--- src/rtl/sid_pkg.sv ---
// sid_pkg: shared definitions for the sid register-write command stream.
// Command word (16 bits):
//   [15]=0 : register write, [12:8]=sid address, [7:0]=data, [14:13] don't care
//   [15]=1 : delay, [14:0]=number of 1MHz CLKen ticks
// Host-side encoders and the bus sequencer both decode through these helpers.
package sid_pkg;

    localparam int CMD_W         = 16;
    localparam int SID_ADDR_W    = 5;
    localparam int SID_DATA_W    = 8;
    localparam int CMD_DELAY_BIT = 15;
    localparam int DELAY_W       = 15;

    typedef enum logic {
        ST_IDLE  = 1'b0,
        ST_DELAY = 1'b1
    } seq_state_e;

    function automatic logic cmd_is_delay(input logic [CMD_W-1:0] cmd);
        return cmd[CMD_DELAY_BIT];
    endfunction

    function automatic logic [SID_ADDR_W-1:0] cmd_addr(input logic [CMD_W-1:0] cmd);
        return cmd[SID_DATA_W +: SID_ADDR_W];
    endfunction

    function automatic logic [SID_DATA_W-1:0] cmd_data(input logic [CMD_W-1:0] cmd);
        return cmd[SID_DATA_W-1:0];
    endfunction

    function automatic logic [DELAY_W-1:0] cmd_delay(input logic [CMD_W-1:0] cmd);
        return cmd[DELAY_W-1:0];
    endfunction

endpackage

--- src/rtl/sid_cmd_fifo.sv ---
// sid_cmd_fifo: synchronous DEPTH x CMD_W command FIFO.
// Ports:
//   clk, rst_n   - clock, async active-low reset
//   flush_i      - synchronous empty; overrides push/pop in the same cycle
//   push_i       - write wdata_i (ignored while full)
//   wdata_i      - command word in
//   pop_i        - drop head entry (ignored while empty)
//   rdata_o      - head entry (combinational read of the storage array)
//   full_o       - level == DEPTH
//   empty_o      - level == 0
//   level_o      - occupancy 0..DEPTH
module sid_cmd_fifo
    import sid_pkg::*;
#(
    parameter int DEPTH = 16,
    localparam int AW   = $clog2(DEPTH),
    localparam int LW   = AW + 1
) (
    input  logic             clk,
    input  logic             rst_n,
    input  logic             flush_i,
    input  logic             push_i,
    input  logic [CMD_W-1:0] wdata_i,
    input  logic             pop_i,
    output logic [CMD_W-1:0] rdata_o,
    output logic             full_o,
    output logic             empty_o,
    output logic [LW-1:0]    level_o
);

    logic [CMD_W-1:0] mem_q [DEPTH];
    logic [AW-1:0]    wr_ptr_q, wr_ptr_d;
    logic [AW-1:0]    rd_ptr_q, rd_ptr_d;
    logic [LW-1:0]    level_q, level_d;
    logic             do_push, do_pop;

    assign full_o  = (level_q == LW'(DEPTH));
    assign empty_o = (level_q == '0);
    assign level_o = level_q;
    assign rdata_o = mem_q[rd_ptr_q];

    assign do_push = push_i && !full_o && !flush_i;
    assign do_pop  = pop_i  && !empty_o && !flush_i;

    // Pointers are AW bits wide so they wrap modulo DEPTH on their own;
    // the separate level counter tells full from empty.
    always_comb begin
        wr_ptr_d = wr_ptr_q;
        rd_ptr_d = rd_ptr_q;
        level_d  = level_q;
        if (flush_i) begin
            wr_ptr_d = '0;
            rd_ptr_d = '0;
            level_d  = '0;
        end else begin
            if (do_push) wr_ptr_d = wr_ptr_q + AW'(1);
            if (do_pop)  rd_ptr_d = rd_ptr_q + AW'(1);
            unique case ({do_push, do_pop})
                2'b10:   level_d = level_q + LW'(1);
                2'b01:   level_d = level_q - LW'(1);
                default: level_d = level_q;
            endcase
        end
    end

    always_ff @(posedge clk or negedge rst_n) begin
        if (!rst_n) begin
            wr_ptr_q <= '0;
            rd_ptr_q <= '0;
            level_q  <= '0;
        end else begin
            wr_ptr_q <= wr_ptr_d;
            rd_ptr_q <= rd_ptr_d;
            level_q  <= level_d;
        end
    end

    // Storage has no reset so it maps onto RAM.
    always_ff @(posedge clk) begin
        if (do_push) mem_q[wr_ptr_q] <= wdata_i;
    end

endmodule

--- src/rtl/sid_bus_sequencer.sv ---
// sid_bus_sequencer: initiator side of the sid register-write bus.
// Buffers host commands and plays them out at most one per CLKen tick:
// writes pulse WR for one CLK with ADDR/DATA, delays hold off the queue
// for N further ticks.
// Ports:
//   CLK, RSTn   - master clock, async active-low reset
//   CLKen       - 1MHz enable, one CLK wide
//   FLUSH       - synchronous: empty queue, abort delay, drop WR
//   IN_VALID/IN_CMD/IN_READY - host command handshake (IN_READY = !full)
//   WR/ADDR/DATA - sid bus (registered)
//   BUSY        - queue non-empty or a delay in progress
//   LEVEL       - queue occupancy
module sid_bus_sequencer
    import sid_pkg::*;
#(
    parameter int DEPTH = 16
) (
    input  logic                    CLK,
    input  logic                    RSTn,
    input  logic                    CLKen,
    input  logic                    FLUSH,
    input  logic                    IN_VALID,
    input  logic [CMD_W-1:0]        IN_CMD,
    output logic                    IN_READY,
    output logic                    WR,
    output logic [SID_ADDR_W-1:0]   ADDR,
    output logic [SID_DATA_W-1:0]   DATA,
    output logic                    BUSY,
    output logic [$clog2(DEPTH):0]  LEVEL
);

    seq_state_e              state_q;
    logic [DELAY_W-1:0]      cnt_q;
    logic                    wr_q;
    logic [SID_ADDR_W-1:0]   addr_q;
    logic [SID_DATA_W-1:0]   data_q;

    logic [CMD_W-1:0]        head;
    logic                    full, empty;
    logic                    pop;

    // A pop only happens from IDLE on a tick; the FIFO itself also
    // ignores pop under FLUSH, but gating here keeps the FSM consistent.
    assign pop = CLKen && !empty && (state_q == ST_IDLE) && !FLUSH;

    sid_cmd_fifo #(.DEPTH(DEPTH)) u_fifo (
        .clk     (CLK),
        .rst_n   (RSTn),
        .flush_i (FLUSH),
        .push_i  (IN_VALID),
        .wdata_i (IN_CMD),
        .pop_i   (pop),
        .rdata_o (head),
        .full_o  (full),
        .empty_o (empty),
        .level_o (LEVEL)
    );

    always_ff @(posedge CLK or negedge RSTn) begin
        if (!RSTn) begin
            state_q <= ST_IDLE;
            cnt_q   <= '0;
            wr_q    <= 1'b0;
            addr_q  <= '0;
            data_q  <= '0;
        end else if (FLUSH) begin
            // ADDR/DATA deliberately keep the last written value.
            state_q <= ST_IDLE;
            cnt_q   <= '0;
            wr_q    <= 1'b0;
        end else begin
            wr_q <= 1'b0;
            unique case (state_q)
                ST_IDLE: begin
                    if (pop) begin
                        if (!cmd_is_delay(head)) begin
                            wr_q   <= 1'b1;
                            addr_q <= cmd_addr(head);
                            data_q <= cmd_data(head);
                        end else if (cmd_delay(head) != '0) begin
                            cnt_q   <= cmd_delay(head);
                            state_q <= ST_DELAY;
                        end
                    end
                end
                ST_DELAY: begin
                    // Returning to IDLE on the last tick means the next
                    // pop waits for the following tick.
                    if (CLKen) begin
                        cnt_q <= cnt_q - DELAY_W'(1);
                        if (cnt_q == DELAY_W'(1)) state_q <= ST_IDLE;
                    end
                end
                default: state_q <= ST_IDLE;
            endcase
        end
    end

    assign IN_READY = !full;
    assign WR       = wr_q;
    assign ADDR     = addr_q;
    assign DATA     = data_q;
    assign BUSY     = !empty || (state_q != ST_IDLE);

endmodule

--- config.mk ---
export PLATFORM = ihp-sg13g2
export DESIGN_NAME = sid_bus_sequencer
export DESIGN_NICKNAME = d
export VERILOG_FILES = /design/src/rtl/sid_pkg.sv /design/src/rtl/sid_cmd_fifo.sv /design/src/rtl/sid_bus_sequencer.sv
export SDC_FILE = /design/constraint.sdc
export NUM_CORES = 1
export LEC_CHECK = 0
export BUFFER_PORTS_ARGS = -buffer_cell sg13g2_buf_2
export CAP_MARGIN = 0
export CORE_MARGIN = 24
export CORE_UTILIZATION = 62
export CTS_BUF_LIST = sg13g2_buf_2
export DETAILED_ROUTE_END_ITERATION = 10
export GPL_ROUTABILITY_DRIVEN = 0
export PLACE_DENSITY_LB_ADDON = 0.3
export SYNTH_ARGS = -nofsm -noshare
export SYNTH_HDL_FRONTEND = slang
export SYNTH_SLANG_ARGS = --single-unit
--- constraint.sdc ---
create_clock -name CLK -period 2.2 [get_ports CLK]
set_input_delay 0.55 -clock CLK [delete_from_list [all_inputs] [get_ports CLK]]
set_output_delay 0.55 -clock CLK [all_outputs]
set_load 0.005 [all_outputs]
# After elaboration in Yosys (flattened, before gate mapping)
# Memories as Yosys holds them, arrays and structs flattened.
# Cells that the tools add are included.
[op_classes]
mux = 25
n_addsub = 5
n_reduce_logical = 18
eq_ne = 8
n_bitwise = 3
[op_table]
columns = ["op", "count"]
rows = [
  ["$mux W15", 5],
  ["$pmux W15 S2", 1],
  ["$mux W4", 4],
  ["$eq A15 B1 Y1 const B", 1],
  ["$reduce_bool A15 Y1", 1],
  ["$sub A15 B1 Y15 const B", 1],
  ["$mux W1", 12],
  ["$pmux W5 S2", 1],
  ["$add A4 B1 Y4 const B", 2],
  ["$reduce_and A4 Y1", 2],
  ["$logic_and A1 B1 Y1", 7],
  ["$ne A3 B2 Y1 const B", 2],
  ["$ne A3 B3 Y1 const B", 2],
  ["$add A5 B1 Y5 const B", 1],
  ["$eq A5 B5 Y1 const B", 1],
  ["$logic_not A5 Y1", 1],
  ["$mux W5", 1],
  ["$sub A5 B1 Y5 const B", 1],
  ["$reduce_bool A2 Y1", 2],
  ["$logic_not A1 Y1", 3],
  ["$not A1 Y1", 3],
  ["$reduce_bool A3 Y1", 1],
  ["$eq A2 B1 Y1 const B", 1],
  ["$eq A2 B2 Y1 const B", 1],
  ["other kinds (2)", 2],
]
[word_totals]
in_bits = 21
reg_bits = 43
n_memories = 1
mem_bits_rw = 256
elab_cells = 68
[memory_table]
columns = ["memory", "depth", "word_bits", "read_ports", "rd_clocked_by_memory_dff", "wr", "line_no", "rtl"]
rows = [
  ["u_fifo.mem_q", 16, 16, 1, 0, 1, "sid_cmd_fifo.sv:31", "logic [CMD_W-1:0] mem_q [DEPTH];"],
]

# Logic depth before layout (Yosys ltp)
# Gate-level depths: netlist of the first run.
[logic_depth]
word_depth = 10
depth_mapped = 15

# Modules after synthesis
# A second synthesis of the first run with hierarchy kept.
[hier_totals]
cells_unflattened = 1003
hier_area_um2 = 26128.7
[modules_own_cells]
columns = ["module", "cells_per_inst", "area_each_um2", "n_inst", "seq_area_each_um2"]
rows = [
  ["sid_cmd_fifo", 830, 23080.7, 1, 13178.0],
  ["sid_bus_sequencer", 173, 3048.0, 1, 1469.7],
]

# Least setup slack after synthesis of the first run
# No wires, ideal clock.
[synth_timing]
path_kind = "register to register"
start = "reg u_fifo.rd_ptr_q[2]"
end = "reg cnt_q[0]"
slack_ns = 0.414
required_time_ns = 2.078
period_less_slack_ns = 1.786
path_buffers = 4
arrival_ns = 1.664
path_stages_with_launch = 14
path_cell_list = "dfrbpq_1 > buf_16 > buf_16 > buf_16 > mux4_1 > a22oi_1 > nand2_2 > nor4_2 > nand4_1 > nor3_2 > o21ai_1 > buf_4 > a21oi_1 > mux2_1"
[synth_between]
elab_chain_len = 6
elab_cells_between_ends = 10
cone_classes = "2 x eq/ne; 5 x mux; 2 x reduce/logical; 1 x memory"
[synth_rtl]
columns = ["item", "line_no", "rtl"]
rows = [
  ["from (decl)", "sid_cmd_fifo.sv:33", "logic [AW-1:0] rd_ptr_q, rd_ptr_d;"],
  ["from (signal assigned)", "sid_cmd_fifo.sv:73", "rd_ptr_q <= rd_ptr_d;"],
  ["$mem_v2 Z16 W16 (*)", "-", ""],
  ["$mux W15", "sid_bus_sequencer.sv:80", "end else if (cmd_delay(head) != '0) begin"],
  ["$mux W15", "sid_bus_sequencer.sv:76", "if (!cmd_is_delay(head)) begin"],
  ["$mux W15", "sid_bus_sequencer.sv:75", "if (pop) begin"],
  ["$pmux W15 S2", "sid_bus_sequencer.sv:73", "unique case (state_q)"],
  ["$mux W15", "sid_bus_sequencer.sv:66", "end else if (FLUSH) begin"],
  ["to (signal assigned)", "sid_bus_sequencer.sv:81", "cnt_q <= cmd_delay(head);"],
  ["to (signal assigned)", "sid_bus_sequencer.sv:90", "cnt_q <= cnt_q - DELAY_W'(1);"],
  ["to (decl)", "sid_bus_sequencer.sv:33", "logic [DELAY_W-1:0] cnt_q;"],
]
# Every way passes the cells marked *; elsewhere a longest branch is shown, timed or not. The select of a mux whose other input is x is not followed.
# A chain may end at the register's enable or synchronous reset.

# Worst setup path in the final report of the first run
[layout_timing]
start = "reg u_fifo.rd_ptr_q[2]"
end = "reg cnt_q[3]"
# The elaborated chain is that of the path after synthesis.

==> results of run 1 <==
==> cell families (layout without fill, tap and decap cells) <==
logic type             count (synthesis)  count (layout)  share of synthesized area [%]
other                                  1             256                         0.0275
XOR/XNOR                              10              10                          0.550
multiplexers                         338             338                           26.9
buffers and inverters                125             361                           5.52
flip-flops                           299             299                           55.5
AO/OA/AOI/OAI                        127             127                           4.88
AND/OR/NAND/NOR                      200             200                           6.65
==> registers in the layout (all words and copies together) (netlist names) <==
register and count:
u_fifo.wr_ptr_q 4, u_fifo.mem_q 256, state_q 1, DATA 8
u_fifo.rd_ptr_q 4, WR 1, u_fifo.level_o 5, ADDR 5
cnt_q 15
==> cell usage after synthesis <==
cell / count / share of area [%]
and2_1: 12 / 0.41
nor3_2: 2 / 0.12
a21oi_1: 28 / 0.96
buf_4: 22 / 1.2
nor3_1: 8 / 0.28
a22oi_1: 17 / 0.70
nor2_2: 2 / 0.083
or4_1: 1 / 0.055
a221oi_1: 8 / 0.44
o21ai_1: 57 / 2.0
inv_1: 10 / 0.21
xnor2_1: 6 / 0.33
nand3_1: 13 / 0.45
nor4_1: 8 / 0.33
buf_2: 27 / 0.93
nand2_1: 50 / 1.4
and3_1: 4 / 0.19
nor4_2: 1 / 0.083
and4_1: 1 / 0.055
nand2b_1: 26 / 0.89
tiehi: 1 / 0.028
nor2_1: 44 / 1.2
or3_1: 4 / 0.19
nand2_2: 5 / 0.21
or2_1: 5 / 0.17
buf_16: 6 / 1.0
nand3b_1: 2 / 0.096
nand4_1: 5 / 0.21
a21o_1: 17 / 0.82
nor2b_1: 7 / 0.24
mux4_1: 48 / 6.9
xor2_1: 4 / 0.22
mux2_1: 290 / 20
dfrbpq_1: 299 / 56
inv_2: 3 / 0.083
buf_8: 8 / 0.72
buf_1: 49 / 1.3
==> cells in the final DEF (no fill, tap or decap), drive strengths merged <==
cell type	synthesis	final
mux4	48	48
nand2	55	55
nor4	9	9
nand3b	2	2
a221oi	8	8
xnor2	6	6
nand3	13	13
xor2	4	4
and4	1	1
and2	12	12
and3	4	4
nor2	46	46
or2	5	5
a21oi	28	28
or3	4	4
buf	112	311
a22oi	17	17
nand4	5	5
or4	1	1
o21ai	57	57
tiehi	1	256
nor2b	7	7
nand2b	26	26
inv	13	50
mux2	290	290
a21o	17	17
nor3	10	10
dfrbpq	299	299
==> final timing paths <==
check,from,cells after the start,to,slack (ps)
setup / recovery,u_fifo.rd_ptr_q[2]$_DFFE_PN0P_,13,cnt_q[3]$_DFFE_PN0P_,80
hold / removal,FLUSH,2,u_fifo.wr_ptr_q[0]$_DFFE_PN0P_,260
setup reg to reg,u_fifo.rd_ptr_q[2]$_DFFE_PN0P_,13,cnt_q[3]$_DFFE_PN0P_,80
hold reg to reg,DATA[1]$_DFFE_PN0P_,1,DATA[1]$_DFFE_PN0P_,320
max in group asynchronous,RSTn,3,u_fifo.rd_ptr_q[0]$_DFFE_PN0P_,1370
min in group asynchronous,RSTn,1,state_q$_DFF_PN0_,280
==> critical path: stages, from the launching register on <==
cell and delay, ps:
dfrbpq_2 210, buf_16 90, buf_16 80, buf_8 80, mux4_1 220, nand2b_1 80, nand4_1 260, nor2b_2 170
nand4_1 60, nor3_2 60, o21ai_1 160, nand3_1 180, buf_2 180, o21ai_1 130
==> layer usage <==
metal	vias up	track usage [%]	part of all wire (%)	wire length [um]
Metal1	4887	-	-	-
Metal2	4575	24.8	52	25800
Metal3	295	16.3	44	22200
Metal4	6	0.140	3.6	1800
Metal5	-	0	0.082	41
==> through the flow <==
step / setup slack, ps / hold WS [ps] / power, uW
finish: 78.7 / 265 / 13400
global route: -48.7 / 186 / 13900
CTS: 6.98 / 244 / 13200
detailed placement: -71.9 / 309 / 11100
global placement: -10.4 / 307 / 11000
floorplan: 414 / 293 / 10200
==> area by class of cell <==
class | count | area (um^2)
tie | 256 | 1860
clock inverter | 37 | 201
clock buffer | 97 | 880
inverter | 13 | 76.2
timing repair buffer | 214 | 2050
sequential | 299 | 14700
fill | 1732 | 11300
multi-input combinational | 675 | 10300
==> report_power, final <==
| group | internal, uW | total [uW] | switching (uW) |
|---|---|---|---|
| clock network | 911 | 2290 | 1380 |
| registers | 8140 | 8400 | 253 |
| logic | 1260 | 2670 | 1400 |
| total | 10300 | 13400 | 3030 |
==> what timing repair did <==
item                                    CTS  global route
gates resized for setup                   2            16
hold buffers                              0             0
pin swaps                                 0            10
setup buffers                             0            13
endpoints found under the setup margin    8             9
==> summary.txt, run 1 <==
Placed Instances -> 1444
hpwl dp -> 36700 um
total die area -> 64700 um^2
startpoint types -> flip-flop
failing checks -> fanout limit
WL per Instance -> 31.3 um
Setup Total Neg Slack -> 0 ps
starting density of the core -> 64.0%
flop and latch count out of synthesis -> 299
status -> finished with violations
1st-pass router iterations -> 5
Util after Layout -> 72.7%
Netlist cell types -> 37
Max Clock Freq -> 0.471 GHz
number of diodes -> 0
DR vias/cell -> 6.14
post-synthesis cell count -> 1100
first-pass GRT wire length -> 75900 um
grt total ovfl -> 0
Buffers on Ports -> 41
total core area -> 41300 um^2
Slew @ Worst Pin -> 440 ps
Netlist Area Pre-Place -> 26400 um^2
number of global-route vias before repair -> 10.3k
Top Ports -> 42
Tmin final -> 2120 ps
CTS buffer count -> 85
clk sink count -> 299
Final period util -> 96.4%
syn avg cell area -> 24.0 um^2
Final Instance Area -> 30000 um^2
die span in y -> 254 um
worst-path maximum fanout -> 8
fraction of layout instances using a drive strength above 1 -> 12.8%
Slew Limit Headroom -> 82.4%
Total GRT Usage -> 10.1%
sequential share of the synthesized area -> 55.5%
Layout area overhead -> 13.7%
post-place instance area -> 28700 um^2
Hold Path Class -> in -> reg
clk slew on worst S/H paths -> 60 ps
Slew Limit Fails -> 0
CP Capture Type -> flip-flop
pin count of the biggest net entering global routing -> 17
initial drt markers -> 634
Well Taps -> 0
drt total wl -> 49800 um
pins over their fanout limit -> 1
vias -> 9763
NumNets Final -> 1565
antenna violations before repair -> 1
count of final hold-check violations -> 0
# rows -> 53
CTS root buf -> buf_2
Yosys warnings -> 1
worst vdd ir -> 7600 uV
Worst-Skew Late Latency -> 500 ps
critical path arrival -> 2460 ps
leakage dissipation -> 0.881 uW
non-filler cells, final -> 1591
final antenna-violating net count -> 0
width of the die -> 254 um
CP Class -> reg -> reg
CP required -> 2540 ps
maximum root-to-sink buffer count -> 3
final setup fails -> 0
final setup skew -> 31.2 ps
Pwr per Cell Area -> 445 nW/um^2
max cap viols -> 0
CTS tree -> done
DR DRC count -> 0
CTS H-tree depth -> 4
Note: power is estimated with default switching activity, not from simulation.
==> run 2, diff against run 1 <==
--- a/config.mk
+++ b/config.mk
@@ -5,13 +5,15 @@
 export SDC_FILE = /design/constraint.sdc
 export NUM_CORES = 1
 export LEC_CHECK = 0
+export ABC_AREA = 1
 export BUFFER_PORTS_ARGS = -buffer_cell sg13g2_buf_2
 export CAP_MARGIN = 0
 export CORE_MARGIN = 24
-export CORE_UTILIZATION = 62
+export CORE_UTILIZATION = 55
 export CTS_BUF_LIST = sg13g2_buf_2
 export DETAILED_ROUTE_END_ITERATION = 10
 export GPL_ROUTABILITY_DRIVEN = 0
+export GPL_TIMING_DRIVEN = 0
 export PLACE_DENSITY_LB_ADDON = 0.3
 export SYNTH_ARGS = -nofsm -noshare
 export SYNTH_HDL_FRONTEND = slang
==> run 2 against run 1 <==
- the flow still finishes with violations (fanout limit)
- clock skew rose by 11 ps
- wire length up 44%
- clock power increased by 4%
- cell count up 48%
- largest power group unchanged
- highest routed layer unchanged
- maximum frequency decreased by 0.11%
- critical endpoint is now cnt_q[8]$_DFFE_PN0P_
- sequential power increased by 1%
- via count grew 47%
- die area increased by 13%
- global-route usage rose by 2.5 points
==> summary.txt, run 2 <==
synth top area cells -> dfrbpq_1, nand2_1, o21ai_1, nand3_1, nor2_1
total core area -> 48800 um^2
Hold Path Class -> in -> reg
pin count of the biggest net entering global routing -> 17
WL Metal4 -> 8120 um
leakage dissipation -> 1.20 uW
Slew Limit Headroom -> 86.4%
DR vias/cell -> 6.08
Logic pwr share -> 23.0%
Netlist cell types -> 36
startpoint types -> flip-flop
Clock Power Share -> 16.8%
count of final hold-check violations -> 0
initial drt markers -> 1134
first-pass GRT wire length -> 103000 um
clk sink count -> 299
number of diodes -> 0
Layout area overhead -> 17.6%
r2r startpoint -> u_fifo.rd_ptr_q[2]$_DFFE_PN0P_
total die area -> 73400 um^2
DR DRC count -> 0
worst vdd ir -> 22700 uV
width of the die -> 271 um
Slew @ Worst Pin -> 341 ps
final setup skew -> 42.7 ps
# rows -> 58
grt total ovfl -> 0
syn avg cell area -> 15.4 um^2
register name with the most flops -> u_fifo.mem_q
drt total wl -> 71600 um
Total GRT Usage -> 12.6%
synth cell count leaders -> nand2_1, o21ai_1, dfrbpq_1
Util after Layout -> 65.8%
pins over their fanout limit -> 1
Tmin final -> 2120 ps
fraction of layout instances using a drive strength above 1 -> 14.3%
Max Clock Freq -> 0.471 GHz
Top Ports -> 42
post-place instance area -> 30400 um^2
1st-pass router iterations -> 5
Design Power -> 14200 uW
starting density of the core -> 55.9%
Final Instance Area -> 32100 um^2
status -> finished with violations
worst-path maximum fanout -> 8
CTS root buf -> buf_2
Min Hold Slack -> 192 ps
Sw Ratio -> 26.5%
worst reg2reg path depth -> 22
Worst R2R Setup Slack -> 80 ps
switching power -> 3750 uW
CP Capture Type -> flip-flop
flop and latch count out of synthesis -> 299
CP Class -> reg -> reg
Well Taps -> 0
final antenna-violating net count -> 0
Slew Limit Fails -> 0
worst hold path stage count -> 2
most instantiated library cell after synthesis -> nand2_1
Power Internal -> 10400 uW
CTS H-tree depth -> 4
Worst-Skew Late Latency -> 530 ps
CTS tree -> done
max cap viols -> 0
Buffers on Ports -> 40
Pwr per Cell Area -> 441 nW/um^2
most frequent cells in the layout -> nand2_1, o21ai_1, dfrbpq_1, tiehi, buf_2
sequential share of the synthesized area -> 53.6%
max reg flops -> 256
commonest non-fill, non-tap cell in the layout -> nand2_1
Final period util -> 96.5%
NumNets Final -> 2324
die span in y -> 271 um
Netlist Area Pre-Place -> 27300 um^2
CP required -> 2600 ps
hold_sp -> FLUSH
Metal2 layer wirelength in the final routing -> 32600 um
ys flop type -> dfrbpq_1
vias -> 14.3k
CTS buffer count -> 86
Yosys warnings -> 1
final setup fails -> 0
largest area contributor in the netlist -> dfrbpq_1
antenna violations before repair -> 1
number of global-route vias before repair -> 13.3k
failing checks -> fanout limit
WL Metal3 -> 30300 um
post-synthesis cell count -> 1777
clk slew on worst S/H paths -> 60 ps
Flop pwr share -> 60.2%
WL per Instance -> 30.4 um
Synth top area share -> 53.6%
Hold EP -> u_fifo.rd_ptr_q[2]$_DFFE_PN0P_
critical path arrival -> 2520 ps
maximum root-to-sink buffer count -> 3
hpwl dp -> 56000 um
FF-to-FF End -> cnt_q[8]$_DFFE_PN0P_
run 2: through the flow:
stage	TNS [ps]	worst slack [ps]	cells
CTS	0	0.383	2339
finish	0	76.3	2352
floorplan	0	649	2032
global placement	0	76.6	2072
detailed placement	-22380	-1020	2192
global route	-5.57	-5.08	2352
run 2: final cells by class:
cell class | instances | area (um^2)
clock inverters | 40 | 221
tie cells | 256 | 1860
plain buffers | 118 | 1470
flip-flops and latches | 299 | 14700
clock buffers | 97 | 880
inverters | 93 | 561
fillers | 2483 | 16700
repair buffers | 183 | 1800
multi-input cells | 1266 | 10700
run 2: how the worst max path moves through the flow:
stage               slack [ps]  depth (start not counted)                    end                            from
finish                      80                         22   cnt_q[8]$_DFFE_PN0P_  u_fifo.rd_ptr_q[2]$_DFFE_PN0P_
CTS                        0.4                         20   cnt_q[9]$_DFFE_PN0P_  u_fifo.rd_ptr_q[2]$_DFFE_PN0P_
global route                -5                         21   cnt_q[9]$_DFFE_PN0P_  u_fifo.rd_ptr_q[0]$_DFFE_PN0P_
global placement            80                         17   cnt_q[7]$_DFFE_PN0P_  u_fifo.rd_ptr_q[0]$_DFFE_PN0P_
floorplan                  650                         18  cnt_q[10]$_DFFE_PN0P_  u_fifo.rd_ptr_q[0]$_DFFE_PN0P_
detailed placement       -1020                         20  cnt_q[10]$_DFFE_PN0P_  u_fifo.rd_ptr_q[2]$_DFFE_PN0P_
run 2: what timing repair did:
item / CTS / global route
hold endpoints to repair: 0 / 0
resized for setup: 72 / 31
hold buffers: 0 / 0
endpoints found under the setup margin: 30 / 23
pin swaps: 18 / 14
setup buffers: 10 / 13
run 2: worst max-delay path: stages, from the launching register on:
cell,delay (ps)
dfrbpq_2,200
buf_8,80
buf_8,90
inv_8,30
buf_4,90
buf_2,140
buf_4,160
buf_8,110
nand2_1,50
nand3_1,50
nand3_1,170
nand2_2,160
nor2_2,60
nand2_2,40
nor2_2,30
nand2_2,40
nand3_1,120
buf_8,110
nand2_2,40
buf_8,90
buf_8,80
nand2_2,50
nand2_2,30
run 2: cells by family after synthesis:
logic type / share of synthesized area, %
simple gates: 26.9
flops: 53.6
mux: 0.266
compound gates: 11.7
buf+inv: 7.31
xor+xnor: 0.159
other cells: 0.0266
run 2: layer usage:
layer | vias up | part of all wire, % | GRT usage [%]
Metal2 | 6600 | 46 | 30.3
Metal5 | - | 0.77 | 0.311
Metal3 | 854 | 42 | 19.4
Metal1 | 6826 | - | -
Metal4 | 24 | 11 | 1.79
run 2: power groups by stage:
stage          logic, uW  clock network [uW]  registers (uW)
6_report            3260                2380            8520
5_1_grt             3540                2570            8570
4_1_cts             3110                2300            8520
3_5_place_dp        3000                   0            8650
3_3_place_gp        2810                   0            8630
2_1_floorplan       1900                   0            8570
